## config.mk

```make
export PLATFORM = asap7
export DESIGN_NAME = display_scanner_flat
export DESIGN_NICKNAME = d
export VERILOG_FILES = /design/src/rtl/display_pkg.sv /design/src/rtl/display_scanner_if.sv /design/src/rtl/display_scanner_refresh_tick_gen.sv /design/src/rtl/display_scanner.sv /design/src/flat_wrapper.sv
export SDC_FILE = /design/constraint.sdc
export NUM_CORES = 1
export LEC_CHECK = 0
export BUFFER_PORTS_ARGS = -buffer_cell BUFx2_ASAP7_75t_R
export CORE_ASPECT_RATIO = 1.25
export CORE_MARGIN = 1
export CORE_UTILIZATION = 50
export CORNER = BC
export DETAILED_ROUTE_END_ITERATION = 10
export PLACE_DENSITY = 0.78
export SYNTH_ARGS = -nofsm -noshare
export SYNTH_HDL_FRONTEND = slang
export SYNTH_SLANG_ARGS = --single-unit
export TNS_END_PERCENT = 10
```

## constraint.sdc

```tcl
# times in ps, capacitances in fF
create_clock -name clk -period 470 [get_ports clk]
set_input_delay 47 -clock clk [delete_from_list [all_inputs] [get_ports clk]]
set_output_delay 47 -clock clk [all_outputs]
set_load 1 [all_outputs]
```

## src/rtl/display_pkg.sv

```systemverilog
// Shared types and digit-walking helpers for the seven-segment scan controller.
package display_pkg;

  localparam int unsigned NUM_DIGITS = 8;
  localparam int unsigned NIBBLE_W   = 4;
  localparam int unsigned VALUE_W    = NUM_DIGITS * NIBBLE_W;

  typedef logic [2:0]            digit_idx_t;
  typedef logic [NIBBLE_W-1:0]   nibble_t;
  typedef logic [NUM_DIGITS-1:0] digit_mask_t;

  typedef struct packed {
    logic [VALUE_W-1:0] value;
    digit_mask_t        dp_mask;
    digit_mask_t        en_mask;
  } disp_data_t;

  localparam disp_data_t DISP_RESET = '{value: '0, dp_mask: '0, en_mask: 8'hFF};

  function automatic digit_idx_t rev3(input digit_idx_t x);
    return {x[0], x[1], x[2]};
  endfunction

  function automatic nibble_t rev4(input nibble_t x);
    return {x[0], x[1], x[2], x[3]};
  endfunction

  // Lowest enabled digit strictly above idx; returns idx when none exists.
  function automatic digit_idx_t next_enabled(input digit_mask_t mask, input digit_idx_t idx);
    digit_idx_t res;
    res = idx;
    for (int i = int'(NUM_DIGITS) - 1; i >= 0; i--) begin
      if (i > int'(idx) && mask[i]) res = 3'(i);
    end
    return res;
  endfunction

  function automatic digit_idx_t first_enabled(input digit_mask_t mask);
    digit_idx_t res;
    res = '0;
    for (int i = int'(NUM_DIGITS) - 1; i >= 0; i--) begin
      if (mask[i]) res = 3'(i);
    end
    return res;
  endfunction

  function automatic digit_idx_t last_enabled(input digit_mask_t mask);
    digit_idx_t res;
    res = '0;
    for (int i = 0; i < int'(NUM_DIGITS); i++) begin
      if (mask[i]) res = 3'(i);
    end
    return res;
  endfunction

endpackage

```

## src/rtl/display_scanner_if.sv

```systemverilog
// Host-side data/strobe inputs and decoder-side outputs of the scan controller.
interface display_scanner_if;
  import display_pkg::*;

  logic               load;
  logic [VALUE_W-1:0] value;
  digit_mask_t        dp_mask;
  digit_mask_t        en_mask;
  nibble_t            num;
  digit_idx_t         sel;
  logic               dp;
  logic               blank;
  logic               pending;
  logic               frame_start;

  modport master (
    output load, value, dp_mask, en_mask,
    input  num, sel, dp, blank, pending, frame_start
  );

  modport slave (
    input  load, value, dp_mask, en_mask,
    output num, sel, dp, blank, pending, frame_start
  );
endinterface

```

## src/rtl/display_scanner_refresh_tick_gen.sv

```systemverilog
// Free-running dwell counter; tick_c is high in the last cycle of each dwell.
module refresh_tick_gen #(
  parameter int unsigned REFRESH_DIV = 100000
) (
  input  logic clk,
  input  logic rst,
  output logic tick_c
);

  localparam int unsigned CNT_W = (REFRESH_DIV > 1) ? $clog2(REFRESH_DIV) : 1;
  localparam logic [CNT_W-1:0] LAST = CNT_W'(REFRESH_DIV - 1);

  logic [CNT_W-1:0] count;

  always_ff @(posedge clk) begin
    if (rst)                count <= '0;
    else if (count == LAST) count <= '0;
    else                    count <= count + CNT_W'(1);
  end

  assign tick_c = (count == LAST);

endmodule

```

## src/rtl/display_scanner.sv

```systemverilog
// Seven-segment scan controller: walks enabled digits, swaps in shadow data only at frame boundaries.
module display_scanner
  import display_pkg::*;
#(
  parameter int unsigned REFRESH_DIV = 100000
) (
  input  logic              clk,
  input  logic              rst,
  display_scanner_if.slave  bus
);

  disp_data_t active;
  disp_data_t shadow;
  disp_data_t next_active_c;
  digit_idx_t index;
  logic       pending;
  logic       frame_start;
  logic       tick_c;
  logic       boundary_c;

  nibble_t    nib_c;
  nibble_t    num_c;
  digit_idx_t sel_c;
  logic       dp_c;
  logic       blank_c;

  refresh_tick_gen #(.REFRESH_DIV(REFRESH_DIV)) u_tick (
    .clk    (clk),
    .rst    (rst),
    .tick_c (tick_c)
  );

  // An empty mask has no last digit, so every tick closes a frame.
  assign boundary_c    = tick_c && ((active.en_mask == '0) ||
                                    (index == last_enabled(active.en_mask)));
  assign next_active_c = pending ? shadow : active;

  always_ff @(posedge clk) begin
    if (rst) begin
      active      <= DISP_RESET;
      shadow      <= '0;
      index       <= '0;
      pending     <= 1'b0;
      frame_start <= 1'b0;
    end else begin
      frame_start <= boundary_c;
      if (boundary_c) begin
        active <= next_active_c;
        index  <= first_enabled(next_active_c.en_mask);
      end else if (tick_c) begin
        index  <= next_enabled(active.en_mask, index);
      end
      // A coincident load lands in the shadow after the old shadow was applied.
      if (bus.load) shadow <= '{value: bus.value, dp_mask: bus.dp_mask, en_mask: bus.en_mask};
      pending <= bus.load | (pending & ~boundary_c);
    end
  end

  // Decoder feed, bit-reversed to match the decoder's pin order.
  always_comb begin
    nib_c   = active.value[{index, 2'b00} +: NIBBLE_W];
    num_c   = '0;
    sel_c   = '0;
    dp_c    = 1'b1;
    blank_c = 1'b1;
    if (active.en_mask != '0) begin
      blank_c = 1'b0;
      num_c   = rev4(nib_c);
      sel_c   = rev3(index);
      dp_c    = ~active.dp_mask[index];
    end
  end

  assign bus.num         = num_c;
  assign bus.sel         = sel_c;
  assign bus.dp          = dp_c;
  assign bus.blank       = blank_c;
  assign bus.pending     = pending;
  assign bus.frame_start = frame_start;

endmodule

```

## src/flat_wrapper.sv

```systemverilog
// flat-port wrapper written by rule: the top's interface ports become plain ports
module display_scanner_flat import display_pkg::*;
#(
  parameter int unsigned REFRESH_DIV = 100000
)
  (clk, rst, bus_load, bus_value, bus_dp_mask, bus_en_mask, bus_num, bus_sel, bus_dp, bus_blank, bus_pending, bus_frame_start);
  display_scanner_if bus_i ();
  input  logic clk;
  input  logic rst;
  input wire logic [$bits(bus_i.load)-1:0] bus_load;
  input wire logic [$bits(bus_i.value)-1:0] bus_value;
  input wire logic [$bits(bus_i.dp_mask)-1:0] bus_dp_mask;
  input wire logic [$bits(bus_i.en_mask)-1:0] bus_en_mask;
  output wire logic [$bits(bus_i.num)-1:0] bus_num;
  output wire logic [$bits(bus_i.sel)-1:0] bus_sel;
  output wire logic [$bits(bus_i.dp)-1:0] bus_dp;
  output wire logic [$bits(bus_i.blank)-1:0] bus_blank;
  output wire logic [$bits(bus_i.pending)-1:0] bus_pending;
  output wire logic [$bits(bus_i.frame_start)-1:0] bus_frame_start;
  assign bus_i.load = bus_load;
  assign bus_i.value = bus_value;
  assign bus_i.dp_mask = bus_dp_mask;
  assign bus_i.en_mask = bus_en_mask;
  assign bus_num = bus_i.num;
  assign bus_sel = bus_i.sel;
  assign bus_dp = bus_i.dp;
  assign bus_blank = bus_i.blank;
  assign bus_pending = bus_i.pending;
  assign bus_frame_start = bus_i.frame_start;
  display_scanner #(.REFRESH_DIV(REFRESH_DIV)) u_core (.clk(clk), .rst(rst), .bus(bus_i));
endmodule
```

* Word level (Yosys, flattened, before mapping)
Cells that the tools add are included.
** Storage, ports and cells
- Flip-flop bits (word level) :: 118
- Bits of input ports :: 51
- Output and inout port bits :: 11
** Operators by class
- $add $sub $neg :: 1
- $lt $le $gt $ge :: 8
- Eq/ne operators :: 2
- Shifts and indexed selects :: 1
- Mux-type cells :: 31
- Bitwise logic cells :: 4
- Reduce and logical (&&, ||, !) cells :: 16
** Operators by type and width (count)
- $mux W3 :: 22
- $shiftx A32 B6 Y4 :: 1
- $add A17 B1 Y17 const B :: 1
- $eq A17 B17 Y1 const B :: 1
- $reduce_bool A8 Y1 :: 2
- $gt A3 B3 Y1 const A :: 4
- $logic_and A1 B1 Y1 :: 8
- $logic_not A8 Y1 :: 1
- $mux W8 :: 1
- $gt A2 B3 Y1 const A :: 2
- $lt A3 B4 Y1 const B :: 1
- $mux W1 :: 4
- $mux W2 :: 2
- $mux W4 :: 1
- $reduce_and A2 Y1 :: 2
- $bmux W1 S3 :: 1
- $eq A3 B3 Y1 :: 1
- $gt A1 B3 Y1 const A :: 1
- $not A1 Y1 :: 2
- $reduce_bool A2 Y1 :: 1
- $reduce_or A2 Y1 :: 1
- $and A1 B1 Y1 :: 1
- $logic_or A1 B1 Y1 :: 1
- $or A1 B1 Y1 :: 1

* Logic depth before layout (Yosys ltp)
Gate-level depths: netlist of the first run.
- Depth in word-level cells :: 13
- Gate-level depth with buffers :: 11
- Depth with buffers taken out :: 7

* Cells and area by module
From an unflattened synthesis of the first run, not the netlist that was laid out.
** Second synthesis, totals
- Cell total of the unflattened synthesis :: 643
- Area total of the unflattened synthesis :: 84.899 µm²
** Modules (own cells, without submodules)
- display_scanner :: instances 1, cells each 560, area each 73.250 µm², sequential area each 29.452 µm²
- refresh_tick_gen :: instances 1, cells each 83, area each 11.649 µm², sequential area each 4.957 µm²

* Least setup slack after synthesis of the first run
OpenSTA, ideal clock, no wires.
- Kind :: flip-flop to flip-flop
- From :: register u_core.active[5] (netlist bit)
- To :: register u_core.active[10] (netlist bit)
- Library setup time :: 15.2 ps
- Data arrival time :: 242.7 ps
- Required time :: 454.8 ps
- Setup slack :: 212.1 ps
- Stages on the path, launching flop included :: 12
- Buffers on the path :: 5
- Period minus slack after synthesis :: 257.9 ps
- Cells stage by stage :: DFFHQNx1 > BUFx6f > AND4x2 > AO32x1 > AO221x1 > AO32x1 > BUFx3 > AND3x1 > BUFx6f > BUFx12f > BUFx6f > OA211x2
** On the way
- Word-level cells in the longest chain between the ends :: 7
- Elaborated cells on any way between the ends :: 8
** RTL lines
- from (decl) :: line display_scanner.sv:12 : disp_data_t active;
- from (signal assigned) :: line display_scanner.sv:48 : active <= next_active_c;
- $mux W3 (3 in series) :: line display_pkg.sv:51 : if (mask[i]) res = 3'(i);
- $eq A3 B3 Y1 :: line display_scanner.sv:35 : (index == last_enabled(active.en_mask)));
- $logic_or A1 B1 Y1 (*) :: line display_scanner.sv:34 : assign boundary_c = tick_c && ((active.en_mask == '0) ||
- $logic_and A1 B1 Y1 (*) :: line display_scanner.sv:34
- $reduce_and A2 Y1 (no source line) (*)
Mark *: on every way between the ends. The rest lies on a longest branch, timed or not.
A chain may end at the register's enable or synchronous reset.

* Final worst setup path of the first run
- From :: register u_core.index[0]
- To :: register u_core.active[47] (netlist bit)
** On the way
- Word-level cells in the longest chain between the ends :: 4
** RTL lines
- from (decl) :: line display_scanner.sv:15 : digit_idx_t index;
- from (signal assigned) :: line display_scanner.sv:49 : index <= first_enabled(next_active_c.en_mask);
- from (signal assigned) :: line display_scanner.sv:51 : index <= next_enabled(active.en_mask, index);
- $eq A3 B3 Y1 :: line display_scanner.sv:35
- $logic_or A1 B1 Y1 :: line display_scanner.sv:34
- $logic_and A1 B1 Y1 :: line display_scanner.sv:34
- $reduce_and A2 Y1 (no source line)
Every way passes these cells.

==> impl_metrics.env, run 1 <==
export IMPL_cts_buffer_depth=2
export IMPL_drive_gt1_share_pct=36.7
export IMPL_postSynthCellCount=629
export IMPL_r2r_cells=8
export IMPL_vias=5588
export IMPL_path_class="reg2reg"
export IMPL_start_util_pct=51.0
export IMPL_htreeDepth=4
export IMPL_fill_cells=800
export IMPL_wl_m3_um=733
export IMPL_cp_required_ps=529
export IMPL_regArea_um2=34.4
export IMPL_chipWidth_um=13.4
export IMPL_via_per_inst=7.15
export IMPL_cp_slowest_cell="DFFHQNx1"
export IMPL_overflow=0
export IMPL_yosysSeqAreaShare_pct=42.4
export IMPL_ys_types=29
export IMPL_final_setup_viol_count=0
export IMPL_cts_tree="done"
export IMPL_diodes=0
export IMPL_slew_viol_final=0
export IMPL_ys_async_sr_fraction_pct=0
export IMPL_hold_path_depth=2
export IMPL_fp_row_count=52
export IMPL_drt_iter0_drc=198
export IMPL_period_share_pct=75.6
export IMPL_start_kind="register"
export IMPL_synth_seq_cells=118
export IMPL_finalWeightedCongestion=0.547
export IMPL_rrSetupSlack_ps=115
export IMPL_critPathMaxFanout=54
export IMPL_cts_root_buf="BUFx4"
export IMPL_grt_max_degree=74
export IMPL_r2r_start="u_core.index[0]"
export IMPL_cp_cell_sequence="INVx1, NAND2x1, AO21x1, AO32x1, AND3x2, BUFx6f, NAND2x1, OA211x2"
export IMPL_io_buffers=61
export IMPL_yosys_most_used_dff="DFFHQNx1"
export IMPL_cts_buffers=17
export IMPL_critical_path_arrival_ps=414
export IMPL_yosys_warnings=1
export IMPL_core_um2=159
export IMPL_finalClockSkew_ps=6.97
export IMPL_finalNetCount=718
export IMPL_multi_input_area_um2=39.6
export IMPL_path_clk_slew_ps=11
export IMPL_io_pins=62
export IMPL_clkSinkCount=118
export IMPL_syn_num_nets=680
export IMPL_avgSynthCellArea_um2=0.129
export IMPL_final_setup_tns_ps=0
export IMPL_final_min_clock_period_ps=355
export IMPL_cellPowerDensity_mw_per_mm2=11000
export IMPL_grt_pass1_wl_um=2410
export IMPL_synth_area_um2=81.2
export IMPL_worst_pin_slew_ps=232
export IMPL_status="finished, final reports clean"
export IMPL_relSlewSlack_pct=27.4
export IMPL_worst_hold_slack_ps=1.72
export IMPL_track_usage_pct=8.47
export IMPL_first_pass_iters=6
export IMPL_cap_violations=0
export IMPL_whs_endpoint="u_core.shadow[27]"
export IMPL_drtAntennaViolNets=0
export IMPL_area_delta_synth_final_pct=12.7
export IMPL_layout_common_cells="140 x NAND2x1, 118 x DFFHQNx1, 114 x OA211x2"
export IMPL_critical_path_max_stage_delay_ps=67
export IMPL_finalHoldViolations=0
export IMPL_clk_latency_ps=63
export IMPL_drc_errors=0
export IMPL_drt_m2_wl_um=563
export IMPL_reg2reg_to="u_core.active[47]"
export IMPL_fmax_mhz=2810
export IMPL_final_common_cell="NAND2x1"
export IMPL_end_kind="register"
export IMPL_hold_path_class="in2reg"
export IMPL_peakVddDrop_mv=3.01
export IMPL_wirelength_um=1470
export IMPL_power_leakage_nw=61.4
export IMPL_rsz0062_at_grt="false"
export IMPL_post_drt_wl_per_cell_um=1.88
export IMPL_cp_common_cell="NAND2x1"
export IMPL_die_h_um=16.3
export IMPL_design_die_area_um2=218
export IMPL_hold_start="bus_value[11]"
export IMPL_m4_wirelength_um=114
export IMPL_dp_hpwl_um=1050
export IMPL_grt_pass1_vias=5271
==> final cells by class <==
cell class / instances / area share, %
inverter: 65 / 3.12
clock buffer: 29 / 7.03
tap: 104 / 3.31
clock inverter: 1 / 0.0797
sequential: 118 / 37.6
timing repair buffer: 68 / 5.56
multi-input combinational: 397 / 43.3
==> sequential cells by signal, summed over array words and instances, names as in the netlist <==
signal,count
u_core.active,48
u_core.bus.pending,1
u_core.index,3
u_core.u_tick.count,17
u_core.bus.frame_start,1
u_core.shadow,48
==> worst max-delay path: cells and delay by family (launching register included) <==
family / cells / cell delay [ps]
AO/OA/AOI/OAI: 3 / 79
buffers and inverters: 2 / 80
flip-flops: 1 / 67
AND/OR/NAND/NOR: 3 / 88
==> layer usage <==
metal  up-vias  part of all wire, %  GRT usage [%]
M6           0                    0              0
M2        3004                   38           18.2
M3         293                   50           17.0
M5           0                  3.7           3.31
M1        2229                    -              -
M7           -                    0              0
M4          62                  7.8           2.82
==> logic make-up after synthesis <==
kind of cell | share of synthesized area (%)
simple gates | 25.5
compound gates | 22.8
flops | 42.4
buf+inv | 8.89
xor+xnor | 0.395
==> metrics by stage <==
step | utilization [%] | total power, mW | std cells | setup slack, ps | instance area (um^2)
3_3_place_gp | 53.3 | 0.466 | 750 | 139 | 84.9
2_1_floorplan | - | 0.454 | 629 | 212 | 81.2
6_report | 57.5 | 1.00 | 782 | 115 | 91.5
3_5_place_dp | 53.3 | 0.467 | 750 | 129 | 84.9
5_1_grt | 57.5 | 1.02 | 782 | 111 | 91.5
4_1_cts | 57.4 | 1.00 | 780 | 132 | 91.4
==> cell usage after synthesis, drive strengths merged, types with 7 or more instances <==
library cell / instances / area (um^2)
AND3: 33 / 2.89
AO21: 18 / 1.57
OAI21: 7 / 0.816
INV: 65 / 2.84
BUF: 49 / 4.37
AND2: 16 / 1.40
OA211: 114 / 13.3
OR3: 19 / 1.66
NOR2: 7 / 0.612
OA21: 7 / 0.714
NAND2: 140 / 12.2
DFFHQN: 118 / 34.4
AND4: 7 / 0.729
OR2: 8 / 0.700
==> repair_timing <==
action                    in CTS  in global routing
hold buffers                   0                  2
hold endpoints to repair       0                  2
resized for setup              0                  0
setup buffers                  0                  0
==> how the worst max path moves through the flow <==
| stage | cells after the start | startpoint | end |
|---|---|---|---|
| finish | 8 | u_core.index[0] | u_core.active[47] |
| global route | 8 | u_core.index[0] | u_core.active[45] |
| CTS | 8 | u_core.index[0] | u_core.active[29] |
| detailed placement | 8 | u_core.index[0] | u_core.active[29] |
| global placement | 8 | u_core.index[0] | u_core.active[45] |
| floorplan | 11 | u_core.active[5] | u_core.active[10] |
==> report_power, final <==
part | total (mW) | internal [mW] | switching (mW) | leakage (nW)
clock network | 0.547 | 0.389 | 0.158 | 6.26
logic | 0.0531 | 0.0299 | 0.0232 | 36.3
registers | 0.404 | 0.392 | 0.0121 | 18.9
total | 1.00 | 0.810 | 0.194 | 61.4
(Power assumes the default switching activity.)
==> inputs of run 2 (changes only) <==
--- a/config.mk
+++ b/config.mk
@@ -5,6 +5,7 @@
 export SDC_FILE = /design/constraint.sdc
 export NUM_CORES = 1
 export LEC_CHECK = 0
+export ABC_AREA = 1
 export BUFFER_PORTS_ARGS = -buffer_cell BUFx2_ASAP7_75t_R
 export CORE_ASPECT_RATIO = 1.25
 export CORE_MARGIN = 1
==> constraint.sdc (replaced) <==
# times in ps, capacitances in fF
create_clock -name clk -period 348 [get_ports clk]
set_input_delay 34.8 -clock clk [delete_from_list [all_inputs] [get_ports clk]]
set_output_delay 34.8 -clock clk [all_outputs]
set_load 1 [all_outputs]
==> impl_metrics.env, run 2 <==
export IMPL_drt_m2_wl_um=555
export IMPL_area_delta_synth_final_pct=17.0
export IMPL_synth_area_um2=84.5
export IMPL_whs_endpoint="u_core.shadow[34]"
export IMPL_synth_seq_cells=118
export IMPL_layout_cells_non_filler=884
export IMPL_drtAntennaViolNets=0
export IMPL_peakVddDrop_mv=3.61
export IMPL_cp_required_ps=313
export IMPL_critical_path_arrival_ps=279
export IMPL_die_h_um=16.5
export IMPL_p_total_mw=1.28
export IMPL_cts_buffers=17
export IMPL_cts_root_buf="BUFx4"
export IMPL_grt_pass1_wl_um=2500
export IMPL_synth_common_cells="118 x DFFHQNx1, 96 x NAND2x1, 73 x AO21x1, 72 x NOR2x1, 51 x OA21x2"
export IMPL_period_share_pct=90.0
export IMPL_hold_start="bus_value[18]"
export IMPL_synth_top_area_cell="DFFHQNx1"
export IMPL_drive_gt1_share_pct=37.9
export IMPL_drc_errors=0
export IMPL_cts_tree="done"
export IMPL_synth_area_top_cells="DFFHQNx1 41%, NAND2x1 9.9%, AO21x1 7.6%"
export IMPL_vias=5882
export IMPL_rsz0062_at_grt="false"
export IMPL_r2r_cells=10
export IMPL_cts_resized=0
export IMPL_avgSynthCellArea_um2=0.127
export IMPL_cap_violations=0
export IMPL_m4_wirelength_um=99
export IMPL_reg_top3="u_core.active (48), u_core.shadow (48), u_core.u_tick.count (17)"
export IMPL_io_buffers=61
export IMPL_finalWeightedCongestion=0.551
export IMPL_final_setup_viol_count=0
export IMPL_post_drt_wl_per_cell_um=1.71
export IMPL_reg2reg_to="u_core.active[13]"
export IMPL_start_util_pct=51.1
export IMPL_postSynthCellCount=665
export IMPL_first_pass_iters=4
export IMPL_chipWidth_um=13.6
export IMPL_grt_max_degree=49
export IMPL_via_per_inst=6.65
export IMPL_finalNetCount=817
export IMPL_start_kind="register"
export IMPL_yosys_warnings=1
export IMPL_synth_top_area_share_pct=40.7
export IMPL_hold_path_class="in2reg"
export IMPL_end_kind="output port"
export IMPL_design_die_area_um2=225
export IMPL_path_class="reg2out"
export IMPL_clk_latency_ps=63
export IMPL_fp_row_count=53
export IMPL_io_pins=62
export IMPL_final_common_cell="BUFx2"
export IMPL_overflow=0
export IMPL_yosys_most_used_dff="DFFHQNx1"
export IMPL_synthMostInstantiatedCell="DFFHQNx1"
export IMPL_htreeDepth=4
export IMPL_drt_iter0_drc=147
export IMPL_ys_types=30
export IMPL_finalClockSkew_ps=5.69
export IMPL_status="finished, final reports clean"
export IMPL_slew_viol_final=0
export IMPL_layout_common_cells="123 x BUFx2, 118 x DFFHQNx1, 96 x NAND2x1"
export IMPL_path_clk_slew_ps=11
export IMPL_dp_hpwl_um=1040
export IMPL_diodes=0
export IMPL_grt_pass1_vias=5731
export IMPL_fmax_mhz=3190
export IMPL_yosysSeqAreaShare_pct=40.7
export IMPL_fill_cells=816
export IMPL_clkSinkCount=118
export IMPL_worst_pin_slew_ps=129
export IMPL_ys_async_sr_fraction_pct=0
export IMPL_rrSetupSlack_ps=83
export IMPL_core_um2=165
export IMPL_critPathMaxFanout=16
export IMPL_hold_path_depth=3
export IMPL_final_setup_tns_ps=0
export IMPL_final_min_clock_period_ps=313
export IMPL_wirelength_um=1510
export IMPL_relSlewSlack_pct=59.8
export IMPL_r2r_start="u_core.active[7]"
export IMPL_syn_num_nets=716
export IMPL_place_inst=792
export IMPL_cts_buffer_depth=2
export IMPL_finalHoldViolations=0
export IMPL_cellPowerDensity_mw_per_mm2=13000
export IMPL_track_usage_pct=8.54
export IMPL_power_leakage_nw=63.7
export IMPL_wl_m3_um=775
run 2: changes by cell type after synthesis, sizes merged, moves of 12 or more:
cell / delta
OA21: +44
OAI21: +12
INV: -13
AO21: +55
AND3: -15
NOR2: +66
OR3: -18
OA211: -65
NAND2: -43
run 2: logic make-up after synthesis:
family | share of synthesized area, %
simple gates | 23.9
compound gates | 26.7
flops | 40.7
buf+inv | 7.67
xor+xnor | 0.966
run 2: cell type report:
cell class	count	area, um^2	area share [%]
Timing Repair Buffer	131	9.86	9.96
Tap cell	106	3.09	3.13
Clock buffer	27	5.28	5.34
Sequential cell	118	34.4	34.8
Multi-Input combinational cell	446	43.7	44.1
Inverter	52	2.33	2.36
Clock inverter	4	0.292	0.295
run 2: layer usage:
| layer | vias up | track usage (%) | part of all wire [%] |
|---|---|---|---|
| M7 | - | 0 | 0 |
| M6 | 0 | 0 | 0 |
| M5 | 0 | 4.32 | 5.2 |
| M4 | 72 | 2.48 | 6.6 |
| M3 | 270 | 17.3 | 51 |
| M2 | 3106 | 17.8 | 37 |
| M1 | 2434 | - | - |
run 2: how the worst max path moves through the flow:
stage                             end             start  slack (ps)  cells past startpoint
global route                   bus_dp   u_core.index[1]          22                      6
floorplan           u_core.active[13]  u_core.active[4]         119                     12
global placement    u_core.active[40]  u_core.active[7]          95                     10
finish                         bus_dp   u_core.index[1]          35                      6
CTS                            bus_dp   u_core.index[1]          34                      6
detailed placement  u_core.active[42]  u_core.active[7]          89                     10
run 2: what timing repair did:
action / 4_1_cts / 5_1_grt
hold buffers: 49 / 12
hold endpoints to repair: 49 / 12
setup buffers: 0 / 0
run 2: per-stage QoR:
stage / util, % / hold slack (ps) / setup slack (ps) / instance area [um^2]
detailed placement: 53.8 / 44.2 / 89.2 / 88.9
global route: 59.8 / 0.0574 / 21.9 / 98.9
finish: 59.8 / 2.94 / 34.7 / 98.9
CTS: 59.3 / 2.61 / 34.4 / 98.0
global placement: 53.8 / 44.1 / 95.3 / 88.9
floorplan: - / 42.8 / 119 / 84.5
run 2: report_power, final:
part	internal (mW)	switching [mW]	leakage, nW
Clock	0.423	0.215	5.16
Sequential	0.529	0.0129	18.9
Combinational	0.0569	0.0454	39.6
Total	1.01	0.273	63.7
run 2: worst max-delay path: stages (launching register included):
cell and delay [ps]:
DFFHQNx1 74, INVx1 54, AO21x1 26, AO21x1 16, AO21x1 15, AO21x1 15, BUFx2 14
==> inputs of run 3 (changes only) <==
--- a/config.mk
+++ b/config.mk
@@ -5,7 +5,7 @@
 export SDC_FILE = /design/constraint.sdc
 export NUM_CORES = 1
 export LEC_CHECK = 0
-export ABC_AREA = 1
+export ABC_AREA = 0
 export BUFFER_PORTS_ARGS = -buffer_cell BUFx2_ASAP7_75t_R
 export CORE_ASPECT_RATIO = 1.25
 export CORE_MARGIN = 1
==> impl_metrics.env, run 3 (synthesis gave the netlist of run 1 again) <==
export IMPL_via_per_inst=6.97
export IMPL_preCtsSetupSlack_ps=42.6
export IMPL_finalHoldViolations=0
export IMPL_layout_cells_non_filler=842
export IMPL_cts_tree="done"
export IMPL_internal_power_mw=1.08
export IMPL_cp_common_cell="AO32x1"
export IMPL_rsz0062_at_grt="false"
export IMPL_critical_path_arrival_ps=368
export IMPL_period_share_pct=91.1
export IMPL_final_core_util_pct=60.3
export IMPL_regArea_um2=34.4
export IMPL_cellPowerDensity_mw_per_mm2=14200
export IMPL_cp_cell_sequence="NOR2x1, AO32x1, AO221x1, AO32x1, AND3x2, BUFx6f, NAND2x1, OA211x2"
export IMPL_design_die_area_um2=218
export IMPL_track_usage_pct=8.80
export IMPL_grt_pass1_vias=5531
export IMPL_chipWidth_um=13.4
export IMPL_wirelength_um=1520
export IMPL_hold_path_class="in2reg"
export IMPL_cp_depth=8
export IMPL_pwr_share_clk_pct=53.7
export IMPL_critPathTopFamily="compound AO/OA/AOI/OAI gates"
export IMPL_finalWeightedCongestion=0.560
export IMPL_cts_resized=0
export IMPL_fp_row_count=52
export IMPL_io_buffers=61
export IMPL_cts_hold_buf=49
export IMPL_post_drt_wl_per_cell_um=1.80
export IMPL_comb_power_share_pct=6.2
export IMPL_grt_max_degree=42
export IMPL_p_sw_mw=0.280
export IMPL_finalNetCount=776
export IMPL_diodes=0
export IMPL_final_min_clock_period_ps=317
export IMPL_critPathMaxFanout=38
export IMPL_start_util_pct=51.0
export IMPL_vias=5872
export IMPL_start_kind="register"
export IMPL_power_leakage_nw=64.6
export IMPL_relSlewSlack_pct=56.6
export IMPL_drive_gt1_share_pct=41.9
export IMPL_cts_buffer_depth=2
export IMPL_drtAntennaViolNets=0
export IMPL_drc_errors=0
export IMPL_layout_common_cells="140 x NAND2x1, 118 x DFFHQNx1, 114 x OA211x2"
export IMPL_cp_required_ps=399
export IMPL_setup_ws_ps=31.1
export IMPL_place_inst=760
export IMPL_io_pins=62
export IMPL_area_delta_synth_final_pct=18.1
export IMPL_peakVddDrop_mv=4.03
export IMPL_reg_top3="u_core.active (48), u_core.shadow (48), u_core.u_tick.count (17)"
export IMPL_fill_cells=758
export IMPL_r2r_cells=8
export IMPL_status="finished, final reports clean"
export IMPL_grt_pass1_wl_um=2490
export IMPL_hold_path_depth=3
export IMPL_cap_violations=0
export IMPL_slew_viol_final=0
export IMPL_path_class="reg2reg"
export IMPL_first_pass_iters=4
export IMPL_final_setup_viol_count=0
export IMPL_cts_buffers=17
export IMPL_final_setup_tns_ps=0
export IMPL_core_um2=159
export IMPL_cts_root_buf="BUFx4"
export IMPL_fmax_mhz=3160
export IMPL_die_h_um=16.3
export IMPL_end_kind="register"
export IMPL_cp_num_buf_inv=1
export IMPL_dp_hpwl_um=1090
export IMPL_netSwitchingFraction_pct=20.6
export IMPL_clkSinkCount=118
export IMPL_p_seq_share_pct=40.1
export IMPL_clk_latency_ps=62
export IMPL_overflow=0
export IMPL_cp_slowest_cell="DFFHQNx1"
export IMPL_drt_iter0_drc=207
export IMPL_multi_input_area_um2=39.6
export IMPL_cts_setup_buffers=0
export IMPL_htreeDepth=4
export IMPL_worst_pin_slew_ps=139
export IMPL_critical_path_max_stage_delay_ps=65
export IMPL_final_common_cell="NAND2x1"
export IMPL_finalClockSkew_ps=4.44
export IMPL_path_clk_slew_ps=11
[run 3: cell count changes in the layout (fill, tap and decap cells not counted), moves of 12 or more]
cell     previous run  this run
OAI21x1            19         7
NAND2x1            96       140
AND3x1             18        32
INVx1              48        64
NOR2x1             72         7
OA211x2            49       114
OA21x2             51         7
OR3x1               1        19
AO21x1             73        18
[run 3: layer usage]
metal	wire [um]	vias to the layer above	track usage [%]
M2	578	3115	19.0
M4	125	65	3.06
M3	760	345	17.6
M7	0	-	0
M6	0	0	0
M1	-	2347	-
M5	55	0	3.35
[run 3: final cells by class]
| type | instances | share of cell area, % |
|---|---|---|
| multi-input combinational | 397 | 41.3 |
| sequential | 118 | 35.9 |
| timing repair buffer | 126 | 9.98 |
| clock buffer | 27 | 6.29 |
| tap | 104 | 3.16 |
| inverter | 65 | 2.98 |
| clock inverter | 5 | 0.456 |
[run 3: worst paths after layout]
| path | end | from | slack [ps] |
|---|---|---|---|
| setup / recovery | u_core.active[29] | u_core.index[2] | 31 |
| setup reg to reg | u_core.active[29] | u_core.index[2] | 31 |
| hold reg to reg | u_core.u_tick.count[4] | u_core.u_tick.count[4] | 46 |
| hold / removal | u_core.shadow[5] | bus_en_mask[5] | 5 |
[run 3: per-stage QoR]
step / cell area, um^2 / hold WS (ps) / power [mW]
6_report: 96.0 / 4.70 / 1.36
5_1_grt: 96.0 / 0.581 / 1.39
4_1_cts: 95.9 / 1.47 / 1.36
3_5_place_dp: 85.8 / 45.6 / 0.631
3_3_place_gp: 85.8 / 45.3 / 0.630
2_1_floorplan: 81.2 / 43.7 / 0.613
[run 3: worst reg2reg max path, stage by stage (launching register included)]
cell and delay, ps:
DFFHQNx1 65, NOR2x1 24, AO32x1 31, AO221x1 24
AO32x1 39, AND3x2 40, BUFx6f 33, NAND2x1 31
OA211x2 21
[run 3: power by group through the flow]
| stage | Sequential, mW | Combinational (mW) | Clock [mW] |
|---|---|---|---|
| final | 0.545 | 0.0840 | 0.730 |
| after detailed placement | 0.560 | 0.0713 | 0 |
| after CTS | 0.546 | 0.0836 | 0.733 |
| after global routing | 0.546 | 0.0877 | 0.752 |
| after floorplan | 0.557 | 0.0560 | 0 |
| after global placement | 0.560 | 0.0700 | 0 |
